===== src/rtl/framebuffer_arbiter.sv =====
// Shares the framebuffer RAM port between scan-side pixel-pair fetches (strict priority) and a level-held write requester.
// Optional build macro FB_ARB_OVERRUN_EN enables the saturating dropped-edge counter on overrun_count.
module framebuffer_arbiter #(
  parameter int RAM_LATENCY = 2
) (
  input  logic        clk_in,
  input  logic        reset,
  input  logic        fetch_start,
  input  logic [3:0]  row_address,
  input  logic [5:0]  column_address,
  output logic [15:0] pixel_rgb565_top,
  output logic [15:0] pixel_rgb565_bottom,
  output logic        fetch_done,
  input  logic        wr_req,
  input  logic [10:0] wr_addr,
  input  logic [15:0] wr_data,
  output logic        wr_ack,
  output logic [10:0] ram_addr,
  output logic [15:0] ram_wdata,
  output logic        ram_ce,
  output logic        ram_we,
  input  logic [15:0] ram_rdata,
  output logic [7:0]  overrun_count
);

  typedef enum logic [1:0] {
    IDLE      = 2'd0,
    FETCH_TOP = 2'd1,
    FETCH_BOT = 2'd2,
    WRITE     = 2'd3
  } state_t;

  localparam logic [2:0] LAT = 3'(RAM_LATENCY);

  state_t      r_state;
  state_t      w_state_next;
  logic        r_fetch_start_d;
  logic        r_pending;
  logic [3:0]  r_row;
  logic [5:0]  r_col;
  logic [2:0]  r_cnt;
  logic [15:0] r_top_stage;
  logic [15:0] r_pixel_top;
  logic [15:0] r_pixel_bottom;
  logic        r_fetch_done;
  logic        w_edge;
  logic        w_start;
  logic        w_cnt_hit;

  assign w_edge    = fetch_start & ~r_fetch_start_d;
  assign w_cnt_hit = (r_cnt == LAT);

  always_ff @(posedge clk_in) begin
    if (reset) r_state <= IDLE;
    else       r_state <= w_state_next;
  end

  // Write handshake: wr_req is a level held by the requester; wr_ack pulses for
  // exactly the one cycle the write is on the RAM port, after which wr_req may drop.
  always_comb begin
    w_state_next = r_state;
    w_start      = 1'b0;
    ram_addr     = 11'd0;
    ram_wdata    = 16'd0;
    ram_ce       = 1'b0;
    ram_we       = 1'b0;
    wr_ack       = 1'b0;
    case (r_state)
      IDLE: begin
        if (w_edge || r_pending) begin
          w_state_next = FETCH_TOP;
          w_start      = 1'b1;
        end else if (wr_req) begin
          w_state_next = WRITE;
        end
      end
      FETCH_TOP: begin
        ram_addr = {1'b0, r_row, ~r_col};
        ram_ce   = 1'b1;
        if (w_cnt_hit) w_state_next = FETCH_BOT;
      end
      FETCH_BOT: begin
        ram_addr = {1'b1, r_row, ~r_col};
        ram_ce   = 1'b1;
        if (w_cnt_hit) w_state_next = IDLE;
      end
      WRITE: begin
        ram_addr     = wr_addr;
        ram_wdata    = wr_data;
        ram_ce       = 1'b1;
        ram_we       = 1'b1;
        wr_ack       = 1'b1;
        w_state_next = IDLE;
      end
      default: w_state_next = IDLE;
    endcase
  end

  // Top pixel is staged so both visible pixel registers change together with fetch_done.
  always_ff @(posedge clk_in) begin
    if (reset) begin
      r_fetch_start_d <= 1'b0;
      r_pending       <= 1'b0;
      r_row           <= 4'd0;
      r_col           <= 6'd0;
      r_cnt           <= 3'd0;
      r_top_stage     <= 16'd0;
      r_pixel_top     <= 16'd0;
      r_pixel_bottom  <= 16'd0;
      r_fetch_done    <= 1'b0;
    end else begin
      r_fetch_start_d <= fetch_start;
      r_fetch_done    <= 1'b0;
      if (w_start)                         r_pending <= 1'b0;
      else if (w_edge && r_state != IDLE)  r_pending <= 1'b1;
      if (w_start) begin
        r_row <= row_address;
        r_col <= column_address;
        r_cnt <= 3'd0;
      end else if (r_state == FETCH_TOP || r_state == FETCH_BOT) begin
        if (w_cnt_hit) begin
          r_cnt <= 3'd0;
          if (r_state == FETCH_TOP) begin
            r_top_stage <= ram_rdata;
          end else begin
            r_pixel_top    <= r_top_stage;
            r_pixel_bottom <= ram_rdata;
            r_fetch_done   <= 1'b1;
          end
        end else begin
          r_cnt <= r_cnt + 3'd1;
        end
      end
    end
  end

  assign pixel_rgb565_top    = r_pixel_top;
  assign pixel_rgb565_bottom = r_pixel_bottom;
  assign fetch_done          = r_fetch_done;

`ifdef FB_ARB_OVERRUN_EN
  logic [7:0] r_overrun;
  // An edge arriving while one is already pending is dropped.
  always_ff @(posedge clk_in) begin
    if (reset)                                         r_overrun <= 8'd0;
    else if (w_edge && r_pending && r_overrun != 8'hFF) r_overrun <= r_overrun + 8'd1;
  end
  assign overrun_count = r_overrun;
`else
  assign overrun_count = 8'd0;
`endif

endmodule


===== config.mk =====
export PLATFORM = ihp-sg13g2
export DESIGN_NAME = framebuffer_arbiter
export DESIGN_NICKNAME = d
export VERILOG_FILES = /design/src/rtl/framebuffer_arbiter.sv
export SDC_FILE = /design/constraint.sdc
export NUM_CORES = 1
export LEC_CHECK = 0
export BUFFER_PORTS_ARGS = -buffer_cell sg13g2_buf_2
export CORE_UTILIZATION = 25
export CTS_CLUSTER_DIAMETER = 150
export DETAILED_ROUTE_END_ITERATION = 10
export GPL_TIMING_DRIVEN = 0
export PLACE_DENSITY = 0.53
export REMOVE_ABC_BUFFERS = 1
export SLEW_MARGIN = 20
export SYNTH_ARGS = -nofsm -noshare
export SYNTH_HDL_FRONTEND = slang
export SYNTH_SLANG_ARGS = --single-unit
export TNS_END_PERCENT = 1

===== constraint.sdc =====
create_clock -name clk_in -period 1.2 [get_ports clk_in]
set_clock_uncertainty 0.2 [all_clocks]
set_input_delay 0.06 -clock clk_in [delete_from_list [all_inputs] [get_ports clk_in]]
set_output_delay 0.06 -clock clk_in [all_outputs]
set_load 0.005 [all_outputs]

# ---- Word-level counts from Yosys, hierarchy flattened
# Index checks and enable logic that the tools add are counted.
dict set report totals {
  reg_bits 66
  latch_bits 0
  ramBits 0
  romBits 0
  input_bits 57
  output_inout_bits 71
  elab_cells 49
  mem_count 0
}
dict set report op_classes {
  add_sub_neg 1
  mul 0
  n_div 0
  order_cmp 0
  n_eq_ne 7
  shifts 0
  n_mux 13
  bitwise 7
  n_reduce_logical 11
}
# cell n
set op_table {}
lappend op_table {{$pmux W11 S3} 1}
lappend op_table {{$mux W16} 1}
lappend op_table {{$mux W2} 4}
lappend op_table {{$pmux W2 S4} 1}
lappend op_table {{$reduce_and A4 Y1} 2}
lappend op_table {{$not A6 Y6} 1}
lappend op_table {{$mux W1} 5}
lappend op_table {{$not A1 Y1} 5}
lappend op_table {{$eq A2 B2 Y1 const B} 2}
lappend op_table {{$ne A2 B2 Y1 const B} 2}
lappend op_table {{$reduce_or A4 Y1} 1}
lappend op_table {{$add A3 B1 Y3 const B} 1}
lappend op_table {{$eq A3 B2 Y1 const B} 1}
lappend op_table {{$mux W3} 1}
lappend op_table {{$ne A3 B3 Y1 const B} 1}
lappend op_table {{$reduce_and A3 Y1} 1}
lappend op_table {{$reduce_or A3 Y1} 1}
lappend op_table {{$eq A2 B1 Y1 const B} 1}
lappend op_table {{$logic_not A2 Y1} 1}
lappend op_table {{$logic_or A1 B1 Y1} 2}
lappend op_table {{$reduce_bool A2 Y1} 1}
lappend op_table {{$reduce_or A2 Y1} 1}
lappend op_table {{$and A1 B1 Y1} 1}
lappend op_table {{$logic_and A1 B1 Y1} 1}

# ---- Logic depth before layout (Yosys ltp)
# Gate-level depths: netlist (run 1).
dict set report logic_depth {
  word_depth 7
  depth_mapped 7
}

# ---- Worst setup path after synthesis (run 1)
# Ideal clock, no wire load.
dict set report synth_timing {
  kind {register to register}
  startpoint {register r_state[0]}
  endpoint {register r_top_stage[11]}
  arrival_time_ns 0.802
  required_ns 0.873
  setup_slack_ns 0.071
  stages_incl_launch_ff 8
  path_buffers 3
  cell_sequence {dfrbpq_1 > buf_8 > nor2b_2 > and3_1 > buf_8 > buf_8 > nand2_2 > a21oi_1}
}
dict set report synth_between {
  elab_chain_cells 4
  word_cells_on_any_way 7
  classes_between {eq/ne: 2; mux: 1; bitwise: 1; reduce/logical: 3}
}
# element line
set synth_rtl {}
lappend synth_rtl {{start, declared} 35} ;# state_t r_state;
lappend synth_rtl {{start signal, assigned} 55} ;# else r_state <= w_state_next;
lappend synth_rtl {{$logic_not A2 Y1} 68} ;# case (r_state)
lappend synth_rtl {{$mux W1} 68}
lappend synth_rtl {{$not A1 Y1 (no source line)} -}
lappend synth_rtl {{$reduce_and A4 Y1 (no source line) *} -}
lappend synth_rtl {{end signal, assigned} 124} ;# r_top_stage <= ram_rdata;
lappend synth_rtl {{end, declared} 42} ;# logic [15:0] r_top_stage;
# Mark *: on every way between the ends. The rest lies on a longest branch, timed or not.
# A chain may end at the register's enable or synchronous reset.

# ---- Final worst setup path (run 1)
dict set report layout_timing {
  startpoint {register r_state[1]}
  endpoint {output ram_wdata[10]}
}
dict set report layout_between {
  elab_chain_cells 2
}
# element line
set layout_rtl {}
lappend layout_rtl {{$eq A2 B2 Y1} 68}
lappend layout_rtl {{$mux W16} 68}
lappend layout_rtl {{end, declared} 19} ;# output logic [15:0] ram_wdata,
# Every way passes these cells.

==> results of run 1 <==
stage by stage:
| step | setup TNS [ns] | cell area [um2] |
|---|---|---|
| CTS | -5.502 | 9497 |
| floorplan | -24.67 | 6334 |
| finish | -4.764 | 9663 |
| global placement | -72.07 | 7414 |
| global route | -9.335 | 9663 |
| detailed placement | -37.76 | 7682 |
worst min-delay path, delay by kind of cell:
family,cells,cell delay (ns)
buf+inv,3,0.37
compound gates,1,0.05
registers in the layout, summed over array words and instances (netlist names):
register / count
r_row: 4
r_pending: 1
r_top_stage: 16
pixel_rgb565_bottom: 16
r_state: 2
r_fetch_start_d: 1
pixel_rgb565_top: 16
r_col: 6
r_cnt: 3
fetch_done: 1
worst paths after layout:
path / start / to
setup / recovery: r_state[1]$_SDFFE_PP0P_ / ram_wdata[10]
hold / removal: reset / pixel_rgb565_top[2]$_SDFFE_PP0P_
setup reg to reg: r_state[0]$_SDFFE_PP0P_ / r_top_stage[5]$_SDFFE_PP0P_
hold reg to reg: r_top_stage[0]$_SDFFE_PP0P_ / pixel_rgb565_top[0]$_SDFFE_PP0P_
what timing repair did:
item | 4_1_cts | 5_1_grt
setup buffers | 15 | 4
pin swaps | 14 | 9
gates resized for setup | 64 | 20
setup endpoints to repair | 92 | 88
hold buffers | 32 | 0
hold endpoints to repair | 49 | 0
power groups by stage:
stage	clock [W]	combinational, W	sequential [W]
6_report	0.00287	0.000642	0.00308
5_1_grt	0.00305	0.000703	0.00308
4_1_cts	0.00294	0.000596	0.00308
3_5_place_dp	0	0.000457	0.00310
3_3_place_gp	0	0.000388	0.00312
2_1_floorplan	0	0.000194	0.00311
layout by cell type, fill, tap and decap left out:
master,instances
buf_2,125
nand2_1,90
tiehi,66
dfrbpq_1,64
nand2_2,40
a21oi_2,32
dlygate4sd3_1,32
a21oi_1,30
buf_16,20
buf_1,20
and2_1,19
inv_1,19
buf_8,19
o21ai_1,13
tielo,8
nor2_1,6
buf_4,5
mux2_1,4
a22oi_1,4
nand2b_1,4
nand3_1,3
xor2_1,2
nor2b_2,2
and3_2,2
nor2b_1,2
dfrbpq_2,2
and2_2,1
nand2b_2,1
or2_2,1
nor2_2,1
a21o_2,1
nand3b_1,1
or3_1,1
nor3_1,1
or2_1,1
a221oi_1,1
area by class of cell:
type	count	area, um2
tie cells	74	537.1
flip-flops and latches	66	3237
multi-input cells	263	2556
repair buffers	204	2480
clock buffers	17	749.3
clock inverters	14	76.20
inverters	5	27.22
fillers	1553	14890
metal layers:
layer   vias to the layer above  GRT usage  share of wire
Metal1                     1711          -              -
Metal2                     1336     0.1326           0.51
Metal3                       18     0.1006           0.49
Metal4                        0          0         0.0040
Metal5                        -          0              0
logic make-up after synthesis:
logic type	share of synthesized area
flops	0.5121
simple gates	0.2399
other cells	0.002299
mux	0.01149
buf+inv	0.08391
compound gates	0.1457
xor+xnor	0.004598
==> results.md, run 1 <==
* Routed Metal2 length at 8.039 mm
* Iter 0 DRT Violations at 90
* Top post-synthesis cells by area: dfrbpq_1 51%, nand2_1 10%, a21oi_2 7.1%
* Initial Utilization at 0.2572
* Worst-case vdd ir drop at 8146 uV
* Largest net degree at the start of global routing at 17
* Reg2Reg Depth at 7
* Violated checks: fanout limit, setup timing
* Slew Viols, Final at 0
* Worst slew margin at 0.9046
* CP endpoint kind: output pin
* CP Buf/Inv Count at 5
* Cell area after synthesis at 6314 um2
* RSZ-0062 raised after global routing: yes
* Switching Power at 0.001158 W
* Final std cells w/o fill at 643
* Final Core Density at 0.3936
* Syn avg cell area at 16.93 um2
* Post-DR vias/cell at 4.767
* CTS H-tree depth at 4
* Clock sink total at 66
* Area Growth Syn to Fin at 53.05%
* Final setup fails at 64
* CP max stage delay at 0.21 ns
* Syn Inst Count at 373
* Yosys reg bits at 66
* Vias at 3,065
* Pint at 0.005430 W
* WP data required at 0.94 ns
* Cells along the critical path: buf_8 > and2_2 > buf_8 > buf_16 > buf_16 > and2_1 > buf_2
* I/O Pins at 128
* Flop pwr share at 0.467
* Yosys top cell by area: dfrbpq_1
* DR pass1 iterations at 4
* TritonCTS clock tree: built
* Layout Nets at 688
* Clock Pin Slew Worst Setup and Hold Paths at 0.03 ns
* Die Span Y at 193.9 um
* Top_reg_cell synth: dfrbpq_1
* Worst Path Class, Setup: register to output pin
* R2r setup slk at -0.08 ns
* Final WS setup at -0.1413 ns
* Port Buffers at 119
* Placed Instances at 564
* DRC at 0
* Critical Path Fanout Max at 8
* Metal3 wire len at 7.735 mm
* Post-synthesis sequential area ratio at 0.5121
* Crit path depth at 7
* GRT Resource Usage Total at 0.05760
* Tightest Pin Transition at 0.2392 ns
* Initial antenna violation count at 0
* Tmin final at 1.341 ns
* Hold Path Depth at 4
* Post-synth top area share at 0.5121
* Clock power frac at 0.435
* Total of max-cap violations at 0
* Switching part of the total power at 0.1758
* Cell variety after synth at 30
* Clk root buf: buf_8
* Die Area at 37,610 um2
* Combinational power share at 0.097
* Core area at 24,550 um2
* Vias in the first global route at 3,359
* WP data arrival at 1.08 ns
* Clock tree buffer depth at 2
* Final Hold Vio Count at 0
* Leakage at 1002 nW
* Slowest-stage cell, CP: dfrbpq_2
* Final wirelength at 15.84 mm
* Wire length of the first global-routing pass at 23.88 mm
* FMAX at 745.6 MHz
* Post-DP HPWL at 12.23 mm
* Share of cells above drive strength 1 at 0.3919
* Tapcell Cnt at 0
* Routed Metal4 length at 64 um
* Gpl congestion at 0.5081
* Fin crit share at 1.118
* Min Hold Slack at 0.05042 ns
* CTS buffer count at 17
* Total gr overflow at 0
* Worst-skew pair later-pin latency at 0.30 ns
* Top delay family on crit path: buffers and inverters
* Row cnt at 41
* Pre-CTS setup slack at -0.9031 ns
* Average wire per standard cell at 24.63 um
* Commonest cells post-synth: 90 x nand2_1, 66 x dfrbpq_1, 40 x nand2_2
* Synth warnings at 1
* Inserted Diodes at 0
* Hold Crit Class: primary input to register
* Die width at 193.9 um
* ANT nets after route at 0
* CP Launch Type: register
* Status: finished with violations
* Total design power at 0.006589 W
* Cell with the most instances after synthesis: nand2_1
* Cell area power density at 681.8 nW/um2
* Max-fanout violation count at 1
Power figures use the tool's default switching activity.
==> inputs of run 2 (changes only) <==
Settings changed: CAP_MARGIN from default to 30, CORE_UTILIZATION 25 to 48, PLACE_DENSITY 0.53 to 0.85.
Clock period 1.2 ns to 1.55 ns, I/O delays scaled along.
==> results.md, run 2 (synthesized netlist as in run 1, its figures left out) <==
* ANT nets after route at 0 (unchanged)
* Critical Path Fanout Max at 8 (unchanged)
* Area after DPL at 7689 um2 (about the same)
* FF/Latch Area at 3233 um2 (-0.11%)
* Final instance area at 8771 um2 (-9.2%)
* DRC at 0 (unchanged)
* Initial antenna violation count at 0 (unchanged)
* Crit Reg-Reg Endpoint: pixel_rgb565_bottom[13]$_SDFFE_PP0P_
* Tapcell Cnt at 0 (unchanged)
* Inserted Diodes at 0 (unchanged)
* Reg-to-reg startpoint: r_state[1]$_SDFFE_PP0P_
* Average wire per standard cell at 22.88 um (-7.1%)
* Layout Nets at 673 (-2.2%)
* Switching part of the total power at 0.1789 (+0.003088)
* Tmin final at 1.495 ns
* Post-DR vias/cell at 4.936 (+3.6%)
* Reg2Reg Depth at 7 (unchanged)
* Fin crit share at 0.9645
* Routed Metal2 length at 7.876 mm (-2.0%)
* I/O Pins at 128 (unchanged)
* Worst-skew pair later-pin latency at 0.33 ns (+0.03 ns)
* Clock Pin Slew Worst Setup and Hold Paths at 0.03 ns (about the same)
* Die Area at 22,410 um2 (-40%)
* Worst Path Class, Setup: register to output pin
* Die width at 149.7 um (-23%)
* Max-fanout violation count at 1 (unchanged)
* Wire length of the first global-routing pass at 21.85 mm (-8.5%)
* Switching Power at 0.0007336 W (-37%)
* Slew Viols, Final at 0 (unchanged)
* Total of max-cap violations at 0 (unchanged)
* Fillers at 573 (-63%)
* Row cnt at 29 (-29%)
* Slowest-stage cell, CP: dfrbpq_1
* Commonest cells after routing, fill and taps aside: 130 x buf_2, 90 x nand2_1, 66 x dfrbpq_1, 66 x tiehi, 40 x nand2_2
* WP data arrival at 1.22 ns (+0.14 ns)
* CTS H-tree depth at 4 (unchanged)
* Status: finished with violations
* Vias at 3,100 (+1.1%)
* Most common cell after layout, fill and taps aside: buf_2
* Pint at 0.003368 W (-38%)
* Worst-case vdd ir drop at 5290 uV (-35%)
* Worst slew margin at 0.9072 (+0.002586)
* Multi-input logic area at 2544 um2 (-0.50%)
* Share of cells above drive strength 1 at 0.3710 (-0.02089)
* Clk root buf: buf_4
* Leakage at 299.9 nW (-70%)
* Area Growth Syn to Fin at 38.91%
* WP data required at 1.27 ns (+0.33 ns)
* FMAX at 668.9 MHz
* Die Span Y at 149.7 um (-23%)
* Cell area power density at 467.7 nW/um2 (-31%)
* Iter 0 DRT Violations at 105 (+17%)
* Initial Utilization at 0.5042 (+0.2470)
* Final setup fails at 0 (-100%)
* Cells along the critical path: buf_2 > buf_8 > and2_2 > buf_8 > buf_4 > and2_1 > buf_2
* TritonCTS clock tree: built
* Final Hold Vio Count at 0 (unchanged)
* Port Buffers at 119 (unchanged)
* Total design power at 0.004102 W (-38%)
* Flop pwr share at 0.579 (+0.112)
* Final wirelength at 14.37 mm (-9.3%)
* DR pass1 iterations at 6 (+2)
* Clock power frac at 0.318 (-0.117)
* Clock sink total at 66 (unchanged)
* Clock tree buffer depth at 2 (unchanged)
* Largest net degree at the start of global routing at 17 (unchanged)
* Crit path launch: r_state[1]$_SDFFE_PP0P_
* Post-DP HPWL at 10.89 mm (-11%)
* Hold Path Depth at 2 (-2)
* R2r setup slk at 0.08 ns (+0.16 ns)
* Gpl congestion at 0.5116 (+0.69%)
* Total gr overflow at 0 (unchanged)
* Core area at 12,520 um2 (-49%)
* Routed Metal4 length at 198 um (+210%)
* CP max stage delay at 0.18 ns (-0.03 ns)
* Violated checks: fanout limit
* Hold Crit Class: register to register
* Vias in the first global route at 3,225 (-4.0%)
* Worst setup path endpoint: ram_wdata[4]
* Metal3 wire len at 6.293 mm (-19%)
* CP endpoint kind: output pin
* Combinational power share at 0.103 (+0.006)
* Tightest Pin Transition at 0.2327 ns (-0.006482 ns)
* GRT Resource Usage Total at 0.08789 (+0.03029)
* CTS buffer count at 17 (unchanged)
* Max layer used: Metal4
* CP Launch Type: register
* RSZ-0062 raised after global routing: yes
run 2: critical path, delay by kind of cell, from the launching register on:
family,cells,cell delay (ns)
DFF,1,0.18
and+or+nand+nor,2,0.24
buffers and inverters,5,0.46
run 2: worst min path at each step:
stage | start | slack, ns | end
after CTS | ram_rdata[8] | 0.08 | pixel_rgb565_bottom[8]$_SDFFE_PP0P_
final | r_top_stage[2]$_SDFFE_PP0P_ | 0.09 | pixel_rgb565_top[2]$_SDFFE_PP0P_
after global placement | fetch_start | 0.04 | r_fetch_start_d$_SDFF_PP0_
after global routing | row_address[0] | 0.07 | r_row[0]$_SDFFE_PP0P_
after detailed placement | fetch_start | 0.05 | r_fetch_start_d$_SDFF_PP0_
after floorplan | reset | -0.07 | pixel_rgb565_bottom[0]$_SDFFE_PP0P_
run 2: power by group through the flow:
stage,Clock [W],Sequential (W),Combinational [W]
3_5_place_dp,0,0.00240,0.000346
2_1_floorplan,0,0.00241,0.000150
3_3_place_gp,0,0.00242,0.000290
4_1_cts,0.00133,0.00237,0.000405
5_1_grt,0.00142,0.00238,0.000462
6_report,0.00130,0.00238,0.000422
run 2: metal layers:
layer | up-vias | track usage
Metal2 | 1384 | 0.2275
Metal5 | - | 0
Metal4 | 0 | 0
Metal3 | 43 | 0.1343
Metal1 | 1673 | -
run 2: final cells by class:
type	count	area share
timing repair buffer	189	0.2236
clock inverter	14	0.008688
inverter	5	0.003103
tie	74	0.06123
clock buffer	17	0.04468
multi-input combinational	263	0.2900
sequential	66	0.3686
run 2: through the flow:
stage          setup slack, ns  setup TNS [ns]  std cells  hold WS, ns    util
2_1_floorplan          -0.2928          -9.531        408     -0.07260       -
3_3_place_gp            -1.010          -37.34        527      0.04195  0.5920
3_5_place_dp           -0.4410          -10.37        565      0.04685  0.6140
4_1_cts               -0.02844         -0.2467        623      0.08141  0.6950
5_1_grt               -0.02344         -0.1154        628      0.06827  0.7004
6_report               0.05501               0        628      0.09091  0.7004
run 2: timing repair:
action | CTS | global route
hold buffers | 29 | 0
setup endpoints to repair | 60 | 43
setup buffers | 0 | 6
hold endpoints to repair | 52 | 0
resized for setup | 24 | 11
==> inputs of run 3 (changes only) <==
Settings changed: CELL_PAD_IN_SITES_DETAIL_PLACEMENT from default to 1, CELL_PAD_IN_SITES_GLOBAL_PLACEMENT from default to 2, CORE_ASPECT_RATIO from default to 1.2, CORE_UTILIZATION 48 to 35, PLACE_DENSITY 0.85 to default, PLACE_DENSITY_LB_ADDON from default to 0.2.
==> results.md, run 3 (synthesized netlist as in run 1, its figures left out) <==
* Status: finished with violations
* Violated checks: fanout limit
* Total gr overflow at 0 (unchanged)
* FF/Latch Area at 3237 um2 (+0.11%)
* Layout Nets at 669 (-0.59%)
* Total of max-cap violations at 0 (unchanged)
* Final setup fails at 0 (unchanged)
* Commonest cells after routing, fill and taps aside: 128 x buf_2, 90 x nand2_1, 66 x tiehi, 64 x dfrbpq_1, 40 x nand2_2
* Slew Viols, Final at 0 (unchanged)
* Leakage at 529.8 nW (+77%)
* Fin crit share at 0.9312 (-0.03333)
* Metal3 wire len at 6.784 mm (+7.8%)
* Gpl congestion at 0.4860 (-5.0%)
* WP data required at 1.27 ns (about the same)
* Largest net degree at the start of global routing at 17 (unchanged)
* Final Hold Vio Count at 0 (unchanged)
* Clock Pin Slew Worst Setup and Hold Paths at 0.03 ns (about the same)
* Cell area power density at 549.0 nW/um2 (+17%)
* Port Buffers at 119 (unchanged)
* CP Launch Type: register
* Critical Path Fanout Max at 8 (unchanged)
* Initial Utilization at 0.3605 (-0.1437)
* Vias in the first global route at 3,363 (+4.3%)
* Die width at 157.6 um (+5.3%)
* CTS buffer count at 17 (unchanged)
* GRT Resource Usage Total at 0.07413 (-0.01376)
* Top delay family on crit path: buffers and inverters
* Slowest-stage cell, CP: dfrbpq_2
* Initial antenna violation count at 0 (unchanged)
* CP max stage delay at 0.24 ns (+0.06 ns)
* Worst-skew pair later-pin latency at 0.29 ns (-0.04 ns)
* ANT nets after route at 0 (unchanged)
* CP endpoint kind: output pin
* FMAX at 692.8 MHz (+3.6%)
* CTS H-tree depth at 4 (unchanged)
* Share of cells above drive strength 1 at 0.3718 (+0.0007758)
* Tmin final at 1.443 ns (-0.05166 ns)
* Iter 0 DRT Violations at 100 (-4.8%)
* Clock sink total at 66 (unchanged)
* Tightest Pin Transition at 0.2332 ns (+0.0004373 ns)
* Wire length of the first global-routing pass at 23.65 mm (+8.2%)
* Area Growth Syn to Fin at 44.37%
* DRC at 0 (unchanged)
* Core area at 17,510 um2 (+40%)
* Vias at 3,049 (-1.6%)
* Worst Path Class, Setup: register to output pin
* Tapcell Cnt at 0 (unchanged)
* Multi-input logic area at 2542 um2 (about the same)
* Post-DR vias/cell at 4.886 (-1.0%)
* WP data arrival at 1.17 ns (-0.05 ns)
* Post-DP HPWL at 12.19 mm (+12%)
* Total design power at 0.005004 W (+22%)
* DR pass1 iterations at 4 (-2)
* I/O Pins at 128 (unchanged)
* Die Area at 28,710 um2 (+28%)
* Final wirelength at 15.59 mm (+8.5%)
* Die Span Y at 182.1 um (+22%)
* Fillers at 1,207 (+110%)
* Row cnt at 38 (+31%)
* Clock tree buffer depth at 2 (unchanged)
* Routed Metal4 length at 54 um (-73%)
* Cells along the critical path: buf_8 > and2_1 > buf_1 > buf_2 > and2_1 > buf_2
* CP Buf/Inv Count at 4 (-1)
* Min Hold Slack at 0.08902 ns (-0.001890 ns)
* Average wire per standard cell at 24.99 um (+9.2%)
* Max-fanout violation count at 1 (unchanged)
* Clk root buf: buf_8
* Routed Metal2 length at 8.752 mm (+11%)
* Hold Crit Class: register to register
* Inserted Diodes at 0 (unchanged)
* Worst-case vdd ir drop at 8339 uV (+58%)
* Most common cell after layout, fill and taps aside: buf_2
* TritonCTS clock tree: built
* Worst slew margin at 0.9070 (about the same)
## run 3: routing by layer
metal | share of wire | vias up | track usage
Metal1 | - | 1671 | -
Metal2 | 0.56 | 1362 | 0.1898
Metal4 | 0.0035 | 0 | 0
Metal3 | 0.44 | 16 | 0.1136
Metal5 | 0 | - | 0
## run 3: report_power, final
part           internal, W  switching, W
Sequential         0.00236     0.0000250
Combinational     0.000206      0.000209
Clock              0.00157      0.000634
## run 3: worst reg2reg max path, stage delays in order, from the launching register on
cell      delay [ns]
dfrbpq_2        0.24
buf_8           0.11
nor2b_2         0.12
nand3_1         0.18
buf_4           0.17
buf_2           0.15
nand2_1         0.06
a21oi_1         0.06
## run 3: path summary, 6_finish.rpt
| check | start | to | slack, ns | depth (start not counted) |
|---|---|---|---|---|
| worst max-delay path | r_state[0]$_SDFFE_PP0P_ | ram_wdata[9] | 0.11 | 6 |
| worst min-delay path | r_top_stage[7]$_SDFFE_PP0P_ | pixel_rgb565_top[7]$_SDFFE_PP0P_ | 0.09 | 2 |
| worst max register to register | r_state[0]$_SDFFE_PP0P_ | r_top_stage[3]$_SDFFE_PP0P_ | 0.13 | 7 |
| worst min register to register | r_top_stage[7]$_SDFFE_PP0P_ | pixel_rgb565_top[7]$_SDFFE_PP0P_ | 0.09 | 2 |
## run 3: metrics by stage
step / setup slack (ns) / instance area (um2) / util / setup TNS (ns) / cells
after floorplan: -0.2928 / 6334 / - / -9.531 / 408
after global placement: -1.212 / 7414 / 0.4233 / -47.10 / 527
after detailed placement: -0.5846 / 7682 / 0.4387 / -18.11 / 564
after CTS: -0.03101 / 9061 / 0.5174 / -0.2036 / 623
after global routing: -0.01064 / 9116 / 0.5205 / -0.01064 / 624
final: 0.1067 / 9116 / 0.5205 / 0 / 624
## run 3: cell type report
| class | count | share of cell area |
|---|---|---|
| Multi-Input combinational cell | 263 | 0.2789 |
| Clock inverter | 14 | 0.008360 |
| Inverter | 5 | 0.002986 |
| Timing Repair Buffer | 185 | 0.2136 |
| Tie cell | 74 | 0.05892 |
| Sequential cell | 66 | 0.3551 |
| Clock buffer | 17 | 0.08221 |
## run 3: repair_timing
action,4_1_cts,5_1_grt
hold buffers,29,0
hold endpoints to repair,50,0
setup endpoints to repair,75,52
resized for setup,29,8
setup buffers,1,2
